[src/rtl/data_mem_lsu_pkg.sv]
// Shared definitions for the data-memory load/store unit: RV32I width codes,
// FSM state encoding and request classification helpers.
package lsu_pkg;

  localparam logic [2:0] F3_B  = 3'b000;
  localparam logic [2:0] F3_H  = 3'b001;
  localparam logic [2:0] F3_W  = 3'b010;
  localparam logic [2:0] F3_BU = 3'b100;
  localparam logic [2:0] F3_HU = 3'b101;

  typedef enum logic [2:0] {
    ST_IDLE,
    ST_RD,
    ST_RD_WAIT,
    ST_WR,
    ST_RESP
  } lsu_state_t;

  // Unsigned variants only make sense for loads, so any 1xx code on a store is illegal.
  function automatic logic f3_illegal(input logic we, input logic [2:0] f3);
    logic bad;
    case (f3)
      3'b011, 3'b110, 3'b111: bad = 1'b1;
      default:                bad = we & f3[2];
    endcase
    return bad;
  endfunction

  function automatic logic is_misaligned(input logic [2:0] f3, input logic [1:0] off);
    return (((f3 == F3_H) || (f3 == F3_HU)) && off[0]) ||
           ((f3 == F3_W) && (off != 2'b00));
  endfunction

endpackage

[src/rtl/data_mem_lsu_if.sv]
// Request/response channel from the execute stage and the word-wide data-memory
// channel driven by the load/store unit.
interface lsu_req_if;
  logic        req_valid;
  logic        req_ready;
  logic        req_we;
  logic [2:0]  req_funct3;
  logic [31:0] req_addr;
  logic [31:0] req_wdata;
  logic        resp_valid;
  logic [31:0] resp_rdata;
  logic        resp_misaligned;
  logic        resp_fault;

  modport master (
    output req_valid, req_we, req_funct3, req_addr, req_wdata,
    input  req_ready, resp_valid, resp_rdata, resp_misaligned, resp_fault
  );

  modport slave (
    input  req_valid, req_we, req_funct3, req_addr, req_wdata,
    output req_ready, resp_valid, resp_rdata, resp_misaligned, resp_fault
  );
endinterface

interface lsu_mem_if;
  logic [31:0] mem_addr;
  logic        mem_r_enable;
  logic        mem_w_enable;
  logic [31:0] mem_wdata;
  logic [31:0] mem_rdata;

  modport master (
    output mem_addr, mem_r_enable, mem_w_enable, mem_wdata,
    input  mem_rdata
  );

  modport slave (
    input  mem_addr, mem_r_enable, mem_w_enable, mem_wdata,
    output mem_rdata
  );
endinterface

[src/rtl/data_mem_lsu_align.sv]
// Byte-lane datapath: extracts and extends load data from a memory word, and
// merges sub-word store data into a read word for read-modify-write.
module lsu_align
  import lsu_pkg::*;
(
  input  logic [1:0]  offset,
  input  logic [2:0]  funct3,
  input  logic [31:0] word,
  input  logic [15:0] wdata,
  output logic [31:0] rdata_ext,
  output logic [31:0] merged
);

  logic [31:0] shifted;
  assign shifted = word >> {offset, 3'b000};

  always_comb begin
    rdata_ext = '0;
    case (funct3)
      F3_B:    rdata_ext = {{24{shifted[7]}}, shifted[7:0]};
      F3_BU:   rdata_ext = {24'b0, shifted[7:0]};
      F3_H:    rdata_ext = {{16{shifted[15]}}, shifted[15:0]};
      F3_HU:   rdata_ext = {16'b0, shifted[15:0]};
      F3_W:    rdata_ext = word;
      default: rdata_ext = '0;
    endcase
  end

  // A halfword store occupies the lane pair selected by offset[1]; its upper
  // byte lands in the odd lane of that pair.
  generate
    for (genvar gi = 0; gi < 4; gi++) begin : g_lane
      localparam logic [1:0] LANE = 2'(gi);
      logic       lane_hit;
      logic [7:0] lane_src;

      assign lane_hit = ((funct3 == F3_B) && (offset == LANE)) ||
                        ((funct3 == F3_H) && (offset[1] == LANE[1]));
      assign lane_src = ((funct3 == F3_H) && LANE[0]) ? wdata[15:8] : wdata[7:0];
      assign merged[8*gi +: 8] = lane_hit ? lane_src : word[8*gi +: 8];
    end
  endgenerate

endmodule

[src/rtl/data_mem_lsu.sv]
// Load/store unit: turns one RV32I byte/half/word request at a time into word
// accesses on a byte-enable-less data memory, using read-modify-write for sub-word stores.
module data_mem_lsu
  import lsu_pkg::*;
#(
  parameter int MEM_WORDS = 256
) (
  input  logic       clk,
  input  logic       rst,
  lsu_req_if.slave   req,
  lsu_mem_if.master  mem
);

  localparam logic [29:0] WORD_LIMIT = 30'(MEM_WORDS);

  lsu_state_t  state_q, state_d;
  logic        we_q, we_d;
  logic [2:0]  f3_q, f3_d;
  logic [1:0]  offset_q, offset_d;
  logic [15:0] wdata_q, wdata_d;

  logic        req_ready_q, req_ready_d;
  logic        resp_valid_q, resp_valid_d;
  logic [31:0] resp_rdata_q, resp_rdata_d;
  logic        resp_mis_q, resp_mis_d;
  logic        resp_fault_q, resp_fault_d;
  logic        mem_r_q, mem_r_d;
  logic        mem_w_q, mem_w_d;
  logic [31:0] mem_addr_q, mem_addr_d;
  logic [31:0] mem_wdata_q, mem_wdata_d;

  logic        acc_fault;
  logic        acc_mis;
  logic [31:0] rdata_ext;
  logic [31:0] merged;

  lsu_align u_align (
    .offset    (offset_q),
    .funct3    (f3_q),
    .word      (mem.mem_rdata),
    .wdata     (wdata_q),
    .rdata_ext (rdata_ext),
    .merged    (merged)
  );

  assign acc_fault = f3_illegal(req.req_we, req.req_funct3) ||
                     (req.req_addr[31:2] >= WORD_LIMIT);
  assign acc_mis   = is_misaligned(req.req_funct3, req.req_addr[1:0]);

  always_comb begin
    state_d      = state_q;
    we_d         = we_q;
    f3_d         = f3_q;
    offset_d     = offset_q;
    wdata_d      = wdata_q;
    req_ready_d  = 1'b0;
    resp_valid_d = 1'b0;
    resp_rdata_d = resp_rdata_q;
    resp_mis_d   = resp_mis_q;
    resp_fault_d = resp_fault_q;
    mem_r_d      = 1'b0;
    mem_w_d      = 1'b0;
    mem_addr_d   = '0;
    mem_wdata_d  = '0;

    case (state_q)
      ST_IDLE: begin
        req_ready_d = 1'b1;
        if (req.req_valid) begin
          req_ready_d = 1'b0;
          we_d        = req.req_we;
          f3_d        = req.req_funct3;
          offset_d    = req.req_addr[1:0];
          wdata_d     = req.req_wdata[15:0];
          if (acc_fault || acc_mis) begin
            // Rejected requests never touch memory; fault outranks misalignment.
            state_d      = ST_RESP;
            resp_valid_d = 1'b1;
            resp_rdata_d = '0;
            resp_fault_d = acc_fault;
            resp_mis_d   = ~acc_fault;
          end else if (!req.req_we || (req.req_funct3 != F3_W)) begin
            state_d    = ST_RD;
            mem_r_d    = 1'b1;
            mem_addr_d = {req.req_addr[31:2], 2'b00};
          end else begin
            state_d     = ST_WR;
            mem_w_d     = 1'b1;
            mem_addr_d  = {req.req_addr[31:2], 2'b00};
            mem_wdata_d = req.req_wdata;
          end
        end
      end
      ST_RD: begin
        state_d    = ST_RD_WAIT;
        mem_addr_d = mem_addr_q;
      end
      ST_RD_WAIT: begin
        if (!we_q) begin
          state_d      = ST_RESP;
          resp_valid_d = 1'b1;
          resp_rdata_d = rdata_ext;
          resp_mis_d   = 1'b0;
          resp_fault_d = 1'b0;
        end else begin
          state_d     = ST_WR;
          mem_w_d     = 1'b1;
          mem_addr_d  = mem_addr_q;
          mem_wdata_d = merged;
        end
      end
      ST_WR: begin
        state_d      = ST_RESP;
        resp_valid_d = 1'b1;
        resp_rdata_d = '0;
        resp_mis_d   = 1'b0;
        resp_fault_d = 1'b0;
      end
      ST_RESP: begin
        state_d     = ST_IDLE;
        req_ready_d = 1'b1;
      end
      default: begin
        state_d     = ST_IDLE;
        req_ready_d = 1'b1;
      end
    endcase
  end

  always_ff @(posedge clk or posedge rst) begin
    if (rst) begin
      state_q      <= ST_IDLE;
      we_q         <= 1'b0;
      f3_q         <= '0;
      offset_q     <= '0;
      wdata_q      <= '0;
      req_ready_q  <= 1'b1;
      resp_valid_q <= 1'b0;
      resp_rdata_q <= '0;
      resp_mis_q   <= 1'b0;
      resp_fault_q <= 1'b0;
      mem_r_q      <= 1'b0;
      mem_w_q      <= 1'b0;
      mem_addr_q   <= '0;
      mem_wdata_q  <= '0;
    end else begin
      state_q      <= state_d;
      we_q         <= we_d;
      f3_q         <= f3_d;
      offset_q     <= offset_d;
      wdata_q      <= wdata_d;
      req_ready_q  <= req_ready_d;
      resp_valid_q <= resp_valid_d;
      resp_rdata_q <= resp_rdata_d;
      resp_mis_q   <= resp_mis_d;
      resp_fault_q <= resp_fault_d;
      mem_r_q      <= mem_r_d;
      mem_w_q      <= mem_w_d;
      mem_addr_q   <= mem_addr_d;
      mem_wdata_q  <= mem_wdata_d;
    end
  end

  assign req.req_ready       = req_ready_q;
  assign req.resp_valid      = resp_valid_q;
  assign req.resp_rdata      = resp_rdata_q;
  assign req.resp_misaligned = resp_mis_q;
  assign req.resp_fault      = resp_fault_q;
  assign mem.mem_addr        = mem_addr_q;
  assign mem.mem_r_enable    = mem_r_q;
  assign mem.mem_w_enable    = mem_w_q;
  assign mem.mem_wdata       = mem_wdata_q;

endmodule

[src/flat_wrapper.sv]
// flat-port wrapper written by rule: the top's interface ports become plain ports
module data_mem_lsu_flat import lsu_pkg::*;
#(
  parameter int MEM_WORDS = 256
)
  (clk, rst, req_req_valid, req_req_we, req_req_funct3, req_req_addr, req_req_wdata, req_req_ready, req_resp_valid, req_resp_rdata, req_resp_misaligned, req_resp_fault, mem_mem_addr, mem_mem_r_enable, mem_mem_w_enable, mem_mem_wdata, mem_mem_rdata);
  lsu_req_if req_i ();
  lsu_mem_if mem_i ();
  input  logic clk;
  input  logic rst;
  input wire logic [$bits(req_i.req_valid)-1:0] req_req_valid;
  input wire logic [$bits(req_i.req_we)-1:0] req_req_we;
  input wire logic [$bits(req_i.req_funct3)-1:0] req_req_funct3;
  input wire logic [$bits(req_i.req_addr)-1:0] req_req_addr;
  input wire logic [$bits(req_i.req_wdata)-1:0] req_req_wdata;
  output wire logic [$bits(req_i.req_ready)-1:0] req_req_ready;
  output wire logic [$bits(req_i.resp_valid)-1:0] req_resp_valid;
  output wire logic [$bits(req_i.resp_rdata)-1:0] req_resp_rdata;
  output wire logic [$bits(req_i.resp_misaligned)-1:0] req_resp_misaligned;
  output wire logic [$bits(req_i.resp_fault)-1:0] req_resp_fault;
  output wire logic [$bits(mem_i.mem_addr)-1:0] mem_mem_addr;
  output wire logic [$bits(mem_i.mem_r_enable)-1:0] mem_mem_r_enable;
  output wire logic [$bits(mem_i.mem_w_enable)-1:0] mem_mem_w_enable;
  output wire logic [$bits(mem_i.mem_wdata)-1:0] mem_mem_wdata;
  input wire logic [$bits(mem_i.mem_rdata)-1:0] mem_mem_rdata;
  assign req_i.req_valid = req_req_valid;
  assign req_i.req_we = req_req_we;
  assign req_i.req_funct3 = req_req_funct3;
  assign req_i.req_addr = req_req_addr;
  assign req_i.req_wdata = req_req_wdata;
  assign req_req_ready = req_i.req_ready;
  assign req_resp_valid = req_i.resp_valid;
  assign req_resp_rdata = req_i.resp_rdata;
  assign req_resp_misaligned = req_i.resp_misaligned;
  assign req_resp_fault = req_i.resp_fault;
  assign mem_mem_addr = mem_i.mem_addr;
  assign mem_mem_r_enable = mem_i.mem_r_enable;
  assign mem_mem_w_enable = mem_i.mem_w_enable;
  assign mem_mem_wdata = mem_i.mem_wdata;
  assign mem_i.mem_rdata = mem_mem_rdata;
  data_mem_lsu #(.MEM_WORDS(MEM_WORDS)) u_core (.clk(clk), .rst(rst), .req(req_i), .mem(mem_i));
endmodule
[config.mk]
export PLATFORM = ihp-sg13g2
export DESIGN_NAME = data_mem_lsu_flat
export DESIGN_NICKNAME = d
export VERILOG_FILES = /design/src/rtl/data_mem_lsu_pkg.sv /design/src/rtl/data_mem_lsu_if.sv /design/src/rtl/data_mem_lsu_align.sv /design/src/rtl/data_mem_lsu.sv /design/src/flat_wrapper.sv
export SDC_FILE = /design/constraint.sdc
export NUM_CORES = 1
export LEC_CHECK = 0
export ABC_AREA = 1
export BUFFER_PORTS_ARGS = -buffer_cell sg13g2_buf_4
export CAP_MARGIN = 40
export CELL_PAD_IN_SITES_DETAIL_PLACEMENT = 0
export CELL_PAD_IN_SITES_GLOBAL_PLACEMENT = 2
export CORE_MARGIN = 20
export CORE_UTILIZATION = 34
export DETAILED_ROUTE_END_ITERATION = 7
export HOLD_SLACK_MARGIN = 0.15
export PLACE_DENSITY = 0.85
export SLEW_MARGIN = 0
export SYNTH_ARGS = -nofsm -noshare
export SYNTH_HDL_FRONTEND = slang
export SYNTH_SLANG_ARGS = --single-unit
[constraint.sdc]
create_clock -name clk -period 5.98 [get_ports clk]
set_input_delay 1.794 -clock clk [delete_from_list [all_inputs] [get_ports clk]]
set_output_delay 1.794 -clock clk [all_outputs]
set_load 0.02 [all_outputs]
==> results of run 1 <==
[final timing paths]
check | cells past startpoint | end | slack, ns
setup reg to reg | 9 | u_core.req.resp_rdata[28] | 4.11
hold / removal | 2 | u_core.req.resp_rdata[29] | 0.29
min in group asynchronous | 2 | u_core.mem.mem_addr[2] | 1.85
setup / recovery | 13 | u_core.req.resp_rdata[21] | 2.78
hold reg to reg | 2 | u_core.req.resp_rdata[29] | 0.29
max in group asynchronous | 6 | u_core.req.resp_rdata[23] | 3.07
[layer usage]
metal	part of all wire	global-route usage	vias up
Metal3	0.48	0.136	45
Metal4	0.012	0.000554	0
Metal5	0	0	-
Metal2	0.51	0.180	2242
Metal1	-	-	2851
[critical path: stages]
cell and delay [ns]:
buf_4 0.07, nor2_2 0.08, nor2b_1 0.04, nor2_1 0.07, nand2_1 0.09, nor2_2 0.07, nand3_1 0.26, nand3_1 0.24
buf_1 0.19, buf_1 0.17, buf_1 0.18, nand2_1 0.09, nand2_2 0.04
[metrics by stage]
step	worst slack [ns]	hold slack (ns)	power [mW]	utilization
2_1_floorplan	2.21	0.268	1.09	-
3_3_place_gp	2.50	0.283	1.15	0.423
3_5_place_dp	2.44	0.284	1.15	0.423
4_1_cts	2.77	0.293	1.76	0.449
5_1_grt	2.55	0.311	1.80	0.449
6_report	2.78	0.295	1.75	0.449
[layout make-up]
class / count / area, sq um / area share
clock buffer: 17 / 749 / 0.0541
clock inverter: 9 / 49.0 / 0.00353
inverter: 47 / 274 / 0.0198
multi-input combinational: 522 / 4470 / 0.322
sequential: 103 / 5050 / 0.364
tie: 24 / 174 / 0.0126
timing repair buffer: 247 / 3100 / 0.224
[power by group through the flow]
stage | combinational, mW | clock, mW | sequential [mW]
floorplan | 0.123 | 0 | 0.971
global placement | 0.175 | 0 | 0.972
detailed placement | 0.176 | 0 | 0.971
CTS | 0.177 | 0.621 | 0.963
global route | 0.198 | 0.642 | 0.964
finish | 0.176 | 0.611 | 0.963
[cells by family (layout without fill, tap and decap cells)]
family	count (synthesis)	in the layout	synth area share
muxes	9	9	0.0151
other	1	24	0.000673
DFF	103	103	0.468
AOI/OAI and AO/OA	138	138	0.117
and+or+nand+nor	375	375	0.282
buffers and inverters	121	320	0.117
[flip-flops by register name, summed over array words and instances (netlist names)]
signal	flops
u_core.f3_q	3
u_core.mem.mem_addr	8
u_core.mem.mem_r_enable	1
u_core.mem.mem_w_enable	1
u_core.mem.mem_wdata	32
u_core.offset_q	2
u_core.req.req_ready	1
u_core.req.resp_fault	1
u_core.req.resp_misaligned	1
u_core.req.resp_rdata	32
u_core.req.resp_valid	1
u_core.state_q	3
u_core.wdata_q	16
u_core.we_q	1
[cell usage in the layout, fill, tap and decap left out, drive strengths merged]
master | synthesis | layout
a21o | 1 | 1
a21oi | 77 | 77
a22oi | 1 | 1
and2 | 1 | 1
buf | 74 | 264
dfrbpq | 103 | 103
inv | 47 | 56
mux2 | 9 | 9
nand2 | 195 | 195
nand2b | 1 | 1
nand3 | 43 | 43
nand4 | 2 | 2
nor2 | 122 | 122
nor2b | 9 | 9
nor3 | 2 | 2
o21ai | 59 | 59
tielo | 1 | 24
==> impl_metrics.py, run 1 <==
metrics = {
    "run_status": {
        "status": "finished with violations",
        "failed_checks": "max-fanout violations",
    },
    "synthesis": {
        "yosysWarnings": 1,
        "avgSynthCellArea_sq_um": 14.4,
        "ys_types": 28,
        "ys_ff_latch": 103,
        "netlist_instances": 747,
        "synthTopCellsByCount": "nand2_1 (167), dfrbpq_1 (103), nor2_1 (96)",
        "synth.yosys.seq_area_share": 0.468,
        "synth_top_cell_area_share": 0.468,
        "yosysMostFrequentCell": "nand2_1",
        "synthFlopType": "dfrbpq_1",
        "yosys-top-cells-area": "dfrbpq_1 (47%), nand2_1 (11%), nor2_1 (6.5%)",
        "syn_area_sq_mm": 0.0108,
        "synth_top_cell_by_area": "dfrbpq_1",
    },
    "power": {
        "intPower_mw": 1.43,
        "p_leak_nw": 1150,
        "p_sw_mw": 0.322,
        "pwr-share-comb": 0.101,
        "ir_worst_vdd_uv": 4610,
        "p_per_area_mw_per_mm2": 126,
        "p_clk_frac": 0.349,
        "netSwitchingFraction": 0.184,
        "seqPwrFrac": 0.550,
    },
    "clock_tree": {
        "root_buffer": "buf_8",
        "cts_sinks": 103,
        "cts_tree": "built",
        "cts_htree_levels": 4,
        "cts_buffers": 17,
        "cts_max_path_buffers": 2,
        "cts.clk_slew.worst_paths_ns": 0.03,
        "clkLatencyLatePin_ns": 0.30,
        "hold_buffers": 0,
        "postCtsSetupBuffers": 0,
        "postCtsResizedCells": 0,
    },
    "detailed_routing": {
        "metal4WireLength_microns": 325,
        "drc": 0,
        "wl_per_cell_microns": 28.5,
        "metal3_length_mm": 13.2,
        "dr.pass1.iters": 4,
        "drt_iter0_drc": 238,
        "metal2_length_mm": 14.1,
        "antenna_left": 0,
        "drt-vias-per-instance": 5.30,
        "vias": 5138,
        "wirelength_mm": 27.6,
    },
    "worst_setup_path": {
        "worstPathRequired_ns": 6.17,
        "path_max_fanout": 8,
        "cp-start-kind": "input pin",
        "timing.rr.start": "u_core.state_q[2]",
        "crit_type": "in2reg",
        "critPathCaptureType": "register",
        "crit_arrival_ns": 3.39,
        "crit_path_start": "req_req_funct3[2]",
    },
    "timing": {
        "final.min_clock_period_ns": 3.20,
        "slew_headroom": 0.807,
        "drv_fanout": 1,
        "tns_ns": 0,
        "fin_crit_sh": 0.536,
        "fmax_ghz": 0.312,
        "setup_viol": 0,
        "grt_setup_unrepaired": "false",
        "worst_pin_slew_ns": 0.484,
        "finalMaxSlewViolations": 0,
        "clock_skew_ns": 0.00334,
        "finalHoldViolations": 0,
    },
    "floorplanning": {
        "dieArea_sq_mm": 0.0476,
        "taps": 0,
        "start_util": 0.349,
        "die_h_microns": 218,
        "die_x_microns": 218,
        "coreArea_sq_mm": 0.0309,
        "rows": 46,
        "boundaryPins": 205,
    },
    "grt": {
        "grt_use_total": 0.0779,
        "grt_max_degree": 17,
        "antenna_found_initial": 0,
        "grt_remaining_overflow": 0,
        "first_global_vias": 5662,
        "grt_pass1_wl_mm": 41.2,
    },
    "placement": {
        "dpl.hpwl_mm": 23.5,
        "globalplace.congestion": 0.595,
        "io_buffers": 180,
        "place_inst": 943,
        "placed_area_sq_mm": 0.0131,
    },
    "hold_path": {
        "min_from": "u_core.req.resp_rdata[29]",
        "worstHoldPathType": "reg2reg",
    },
    "cells_and_area": {
        "synthToLayoutAreaGrowth_pct": 28.5,
        "design_area_sq_mm": 0.0139,
        "drive_gt1_frac": 0.267,
        "stdcell_count": 969,
        "nets": 1065,
        "fillers": 1925,
        "diodes": 0,
    },
    "run": {
        "drv_cap": 0,
    },
}
No activity file was read; power rests on OpenSTA's default activity.
==> inputs of run 2 (changes only) <==
- CORE_UTILIZATION: 34 -> 32
- PLACE_DENSITY: 0.85 -> 0.8
- clock period: 5.98 -> 3.1 ns (I/O delays scaled with it)
==> run 2 against run 1 <==
The flow still finishes with violations (max-fanout violations); final area up 0.64%; cell count up 1.1%; clock-buffer cell count unchanged; register-to-register slack worse by 2.7 ns; core utilization down 2.1 points; non-clock buffer count up 11; critical path depth down 1; critical endpoint is now u_core.mem.mem_wdata[20]; largest power group unchanged; highest routed layer unchanged.
==> impl_metrics.py, run 2 (synthesis gave the netlist of run 1 again) <==
metrics = {
    "grt": {
        "first_global_vias": 5726,
        "grt_use_total": 0.0770,
        "grt_pass1_wl_mm": 42.6,
        "grt_max_degree": 17,
        "grt_remaining_overflow": 0,
        "antenna_found_initial": 0,
    },
    "run_status": {
        "failed_checks": "max-fanout violations",
        "status": "finished with violations",
    },
    "floorplanning": {
        "dieArea_sq_mm": 0.0500,
        "die_h_microns": 224,
        "coreArea_sq_mm": 0.0326,
        "boundaryPins": 205,
        "taps": 0,
        "rows": 47,
        "die_x_microns": 224,
        "start_util": 0.331,
    },
    "timing": {
        "fmax_ghz": 0.461,
        "finalMaxSlewViolations": 0,
        "final.min_clock_period_ns": 2.17,
        "fin_crit_sh": 0.699,
        "drv_fanout": 1,
        "worst_pin_slew_ns": 0.485,
        "setup_ws_ns": 0.933,
        "finalHoldViolations": 0,
        "tns_ns": 0,
        "setup_viol": 0,
        "clock_skew_ns": 0.0253,
        "grt_setup_unrepaired": "false",
        "slew_headroom": 0.807,
    },
    "cells_and_area": {
        "mostFrequentLayoutCells": "buf_4 (180), nand2_1 (167), dfrbpq_1 (103), nor2_1 (96), a21oi_1 (76)",
        "diodes": 0,
        "stdcell_count": 980,
        "final-seq-area_sq_mm": 0.00505,
        "nets": 1076,
        "synthToLayoutAreaGrowth_pct": 29.3,
        "multi_input_area_sq_mm": 0.00447,
        "drive_gt1_frac": 0.269,
        "layout_commonest_cell": "buf_4",
        "fillers": 2078,
    },
    "worst_setup_path": {
        "r2r_end": "u_core.req.resp_rdata[6]",
        "cpMostUsedCell": "nand2_1",
        "critPathCaptureType": "register",
        "rr_worst_depth": 8,
        "crit_path_start": "req_req_addr[25]",
        "path_max_fanout": 8,
        "path_cells": "buf_4 > nor2_1 > nand2_1 > nor2_1 > nand2_1 > nor2_2 > nand3_1 > nor2b_2 > buf_1 > buf_1 > nand3_1 > nand2_1",
        "max_stage_delay_ns": 0.26,
        "crit_family": "simple AND/OR/NAND/NOR gates",
        "worstPathRequired_ns": 3.30,
        "cp-start-kind": "input pin",
        "crit_type": "in2reg",
        "worst-r2r-setup-slack_ns": 1.38,
        "timing.rr.start": "u_core.state_q[2]",
        "cp.depth": 12,
        "critical_path.slowest_cell": "nand3_1",
        "crit_arrival_ns": 2.37,
        "critPathBufInv": 3,
    },
    "clock_tree": {
        "hold_buffers": 0,
        "cts.clk_slew.worst_paths_ns": 0.03,
        "postCtsSetupBuffers": 0,
        "cts_sinks": 103,
        "cts_htree_levels": 4,
        "clkLatencyLatePin_ns": 0.32,
        "cts_buffers": 17,
        "postCtsResizedCells": 0,
        "cts_tree": "built",
        "cts_max_path_buffers": 2,
        "root_buffer": "buf_8",
    },
    "detailed_routing": {
        "drt-vias-per-instance": 5.45,
        "vias": 5343,
        "wirelength_mm": 28.9,
        "drc": 0,
        "wl_per_cell_microns": 29.5,
        "dr.pass1.iters": 4,
        "antenna_left": 0,
        "drt_iter0_drc": 219,
    },
    "power": {
        "p_clk_frac": 0.351,
        "p_leak_nw": 1250,
        "netSwitchingFraction": 0.188,
        "ir_worst_vdd_uv": 6900,
        "finalPower_mw": 3.40,
        "p_per_area_mw_per_mm2": 244,
        "p_sw_mw": 0.640,
        "pwr-share-comb": 0.102,
        "seqPwrFrac": 0.547,
        "intPower_mw": 2.76,
    },
    "hold_path": {
        "hold_end": "u_core.req.resp_fault",
        "hold_depth": 2,
        "min_from": "u_core.req.resp_fault",
        "worstHoldPathType": "reg2reg",
    },
    "run": {
        "drv_cap": 0,
    },
    "placement": {
        "place_inst": 954,
        "io_buffers": 180,
        "dpl.hpwl_mm": 24.4,
        "globalplace.congestion": 0.593,
        "pre_cts_ws_ns": 0.585,
    },
}
## run 2: cell count changes in the layout (fill, tap and decap cells not counted), sizes merged
cell | before | now
buf | 264 | 275
## run 2: power by group through the flow
stage	combinational [mW]	sequential, mW	clock, mW
6_report	0.347	1.86	1.19
5_1_grt	0.387	1.86	1.27
4_1_cts	0.348	1.86	1.22
3_5_place_dp	0.347	1.87	0
3_3_place_gp	0.345	1.87	0
2_1_floorplan	0.238	1.87	0
## run 2: layout make-up
type,instances,area share
clock buffers,17,0.0537
clock inverters,9,0.00351
inverters,47,0.0196
multi-input cells,522,0.320
flip-flops and latches,103,0.362
tie cells,24,0.0125
repair buffers,258,0.229
## run 2: worst register-to-register path, stage by stage, from the launching register on
cell and delay, ns:
dfrbpq_1 0.21, nor3_2 0.15, nand2_1 0.21, nand2_1 0.15, nor2b_1 0.39, buf_2 0.18
buf_1 0.15, nand2_1 0.10, nand2_1 0.06
## run 2: layer usage
layer	track usage	vias up	routed length [microns]
Metal1	-	2876	-
Metal2	0.181	2412	14900
Metal3	0.130	55	13700
Metal4	0.00157	0	359
Metal5	0	-	0
## run 2: per-stage QoR
stage	utilization	area, sq um	hold slack (ns)
after floorplan	-	11000	0.268
after global placement	0.403	13100	0.283
after detailed placement	0.404	13100	0.288
after CTS	0.428	13900	0.293
after global routing	0.428	13900	0.308
final	0.428	13900	0.291
## run 2: worst max-delay path by stage
stage / end
floorplan: u_core.f3_q[0]
global placement: u_core.mem.mem_wdata[16]
detailed placement: u_core.mem.mem_wdata[18]
CTS: u_core.mem.mem_wdata[16]
global route: u_core.req.resp_rdata[6]
finish: u_core.mem.mem_wdata[20]
==> inputs of run 3 (changes only) <==
- ABC_AREA: 1 -> 0
- PLACE_DENSITY: 0.8 -> 0.79
- clock period: 3.1 -> 2.1 ns (I/O delays scaled with it)
==> run 3 against run 2 <==
The flow still finishes with violations (max-fanout violations); final area shrank 5.7%; critical path depth shrank 3; combinational power rose by 63%; cell count is 21% lower; sequential share of layout area up 2.2 points; sequential power grew 49%; setup slack got worse by 0.59 ns; via count down 14%; register-to-register slack worse by 0.85 ns; global-route usage increased by 0.17 points; flip-flop and latch count unchanged; die area shrank 8.4%; critical endpoint is now u_core.mem.mem_wdata[4].
==> impl_metrics.py, run 3 <==
metrics = {
    "floorplanning": {
        "coreArea_sq_mm": 0.0296,
        "boundaryPins": 205,
        "dieArea_sq_mm": 0.0458,
        "start_util": 0.328,
        "taps": 0,
        "die_h_microns": 214,
        "rows": 45,
        "die_x_microns": 214,
    },
    "worst_setup_path": {
        "worstPathRequired_ns": 2.29,
        "critPathCaptureType": "register",
        "worst-r2r-setup-slack_ns": 0.53,
        "path_cells": "buf_4 > or4_1 > nor4_2 > and4_2 > and3_1 > and4_1 > buf_8 > buf_1 > a21o_1",
        "critical_path.slowest_cell": "and4_2",
        "cp-start-kind": "input pin",
        "critPathBufInv": 3,
        "crit_path_start": "req_req_addr[23]",
        "cp.depth": 9,
        "crit_family": "simple AND/OR/NAND/NOR gates",
        "rr_worst_depth": 9,
        "max_stage_delay_ns": 0.23,
        "r2r_end": "u_core.req.resp_rdata[9]",
        "timing.rr.start": "u_core.offset_q[1]",
        "crit_end": "u_core.mem.mem_wdata[4]",
        "crit_type": "in2reg",
        "path_max_fanout": 8,
        "crit_arrival_ns": 1.94,
    },
    "cells_and_area": {
        "layout_commonest_cell": "buf_4",
        "diodes": 0,
        "drive_gt1_frac": 0.279,
        "mostFrequentLayoutCells": "buf_4 (181), dfrbpq_1 (103), mux2_1 (53), buf_1 (51), nor2_1 (50)",
        "design_area_sq_mm": 0.0132,
        "synthToLayoutAreaGrowth_pct": 35.7,
        "fin_util": 0.445,
        "stdcell_count": 771,
        "nets": 867,
    },
    "synthesis": {
        "ys_ff_latch": 103,
        "yosysMostFrequentCell": "dfrbpq_1",
        "synthFlopType": "dfrbpq_1",
        "synthTopCellsByCount": "dfrbpq_1 (103), mux2_1 (53), buf_1 (50), nor2_1 (50), a21oi_1 (49)",
        "synth.yosys.seq_area_share": 0.521,
        "synth_xor_area_frac": 0,
        "netlist_instances": 546,
        "synth_compound_area_frac": 0.148,
        "synth_top_cell_by_area": "dfrbpq_1",
        "yosys.area_share.simple": 0.153,
        "synthMuxAreaShare": 0.103,
        "avgSynthCellArea_sq_um": 17.8,
        "yosysWarnings": 1,
        "ys_types": 34,
        "syn_area_sq_mm": 0.00969,
        "synth_top_cell_area_share": 0.521,
        "yosys-top-cells-area": "dfrbpq_1 (52%), mux2_1 (9.9%), a21o_1 (5.2%)",
        "synth_comb_area_leader": "simple AND/OR/NAND/NOR gates",
    },
    "grt": {
        "grt_use_total": 0.0787,
        "antenna_found_initial": 0,
        "grt_max_degree": 17,
        "first_global_vias": 4961,
        "grt_pass1_wl_mm": 38.9,
        "grt_remaining_overflow": 0,
    },
    "timing": {
        "final.min_clock_period_ns": 1.76,
        "fmax_ghz": 0.569,
        "finalHoldViolations": 0,
        "setup_viol": 0,
        "tns_ns": 0,
        "clock_skew_ns": 0.0138,
        "slew_headroom": 0.823,
        "grt_setup_unrepaired": "false",
        "worst_pin_slew_ns": 0.443,
        "fin_crit_sh": 0.836,
        "drv_fanout": 1,
        "finalMaxSlewViolations": 0,
    },
    "clock_tree": {
        "clkLatencyLatePin_ns": 0.31,
        "root_buffer": "buf_8",
        "cts.clk_slew.worst_paths_ns": 0.03,
        "postCtsResizedCells": 0,
        "cts_sinks": 103,
        "hold_buffers": 0,
        "postCtsSetupBuffers": 0,
        "cts_buffers": 17,
        "cts_tree": "built",
        "cts_htree_levels": 4,
        "cts_max_path_buffers": 2,
    },
    "run_status": {
        "status": "finished with violations",
        "failed_checks": "max-fanout violations",
    },
    "power": {
        "p_per_area_mw_per_mm2": 386,
        "finalPower_mw": 5.07,
        "ir_worst_vdd_uv": 6220,
        "p_leak_nw": 1120,
    },
    "placement": {
        "io_buffers": 180,
        "globalplace.congestion": 0.604,
        "placed_area_sq_mm": 0.0124,
        "place_inst": 745,
        "dpl.hpwl_mm": 22.6,
    },
    "detailed_routing": {
        "wl_per_cell_microns": 34.9,
        "drc": 0,
        "vias": 4570,
        "antenna_left": 0,
        "drt_iter0_drc": 224,
        "dr.pass1.iters": 4,
        "wirelength_mm": 26.9,
        "drt-vias-per-instance": 5.93,
    },
    "hold_path": {
        "worstHoldPathType": "reg2reg",
    },
    "run": {
        "drv_cap": 0,
    },
}
[run 3: how the worst min path moves through the flow]
stage | startpoint | end | depth (start not counted) | slack [ns]
2_1_floorplan | u_core.state_q[2] | u_core.req.req_ready | 1 | 0.26
3_3_place_gp | u_core.req.resp_rdata[21] | u_core.req.resp_rdata[21] | 2 | 0.28
3_5_place_dp | u_core.req.resp_rdata[28] | u_core.req.resp_rdata[28] | 2 | 0.28
4_1_cts | u_core.state_q[2] | u_core.req.req_ready | 1 | 0.29
5_1_grt | u_core.state_q[2] | u_core.req.req_ready | 1 | 0.30
6_report | u_core.req.resp_rdata[28] | u_core.req.resp_rdata[28] | 2 | 0.29
[run 3: worst reg2reg max path: cells and delay by family (launching register included)]
kind / cells / stage delay [ns]
AOI/OAI and AO/OA: 3 / 0.29
buffers and inverters: 3 / 0.54
DFF: 1 / 0.20
muxes: 1 / 0.11
and+or+nand+nor: 2 / 0.33
[run 3: area by class of cell]
type	instances	area, sq um
Clock buffer	17	749
Multi-Input combinational cell	361	3920
Inverter	18	102
Sequential cell	103	5050
Tie cell	24	174
Fill cell	1799	16400
Clock inverter	9	49.0
Timing Repair Buffer	239	3120
[run 3: metal layers]
layer	vias to the layer above	wire length (microns)	share of wire	track usage
Metal1	2370	-	-	-
Metal3	69	13000	0.48	0.134
Metal4	0	372	0.014	0
Metal2	2131	13500	0.50	0.186
Metal5	-	0	0	0
[run 3: cell families after synthesis]
| family | Yosys count |
|---|---|
| and+or+nand+nor | 170 |
| AOI/OAI and AO/OA | 137 |
| DFF | 103 |
| buffers and inverters | 81 |
| muxes | 54 |
| other | 1 |
[run 3: stage by stage]
| step | setup WS [ns] | hold WS (ns) |
|---|---|---|
| 2_1_floorplan | 0.185 | 0.256 |
| 5_1_grt | 0.275 | 0.300 |
| 4_1_cts | 0.357 | 0.286 |
| 3_5_place_dp | 0.0196 | 0.282 |
| 3_3_place_gp | 0.0443 | 0.276 |
| 6_report | 0.344 | 0.287 |
[run 3: where the power goes]
group          total [mW]  internal, mW  switching (mW)
clock                1.74          1.15           0.586
combinational       0.567         0.268           0.299
sequential           2.77          2.72          0.0417
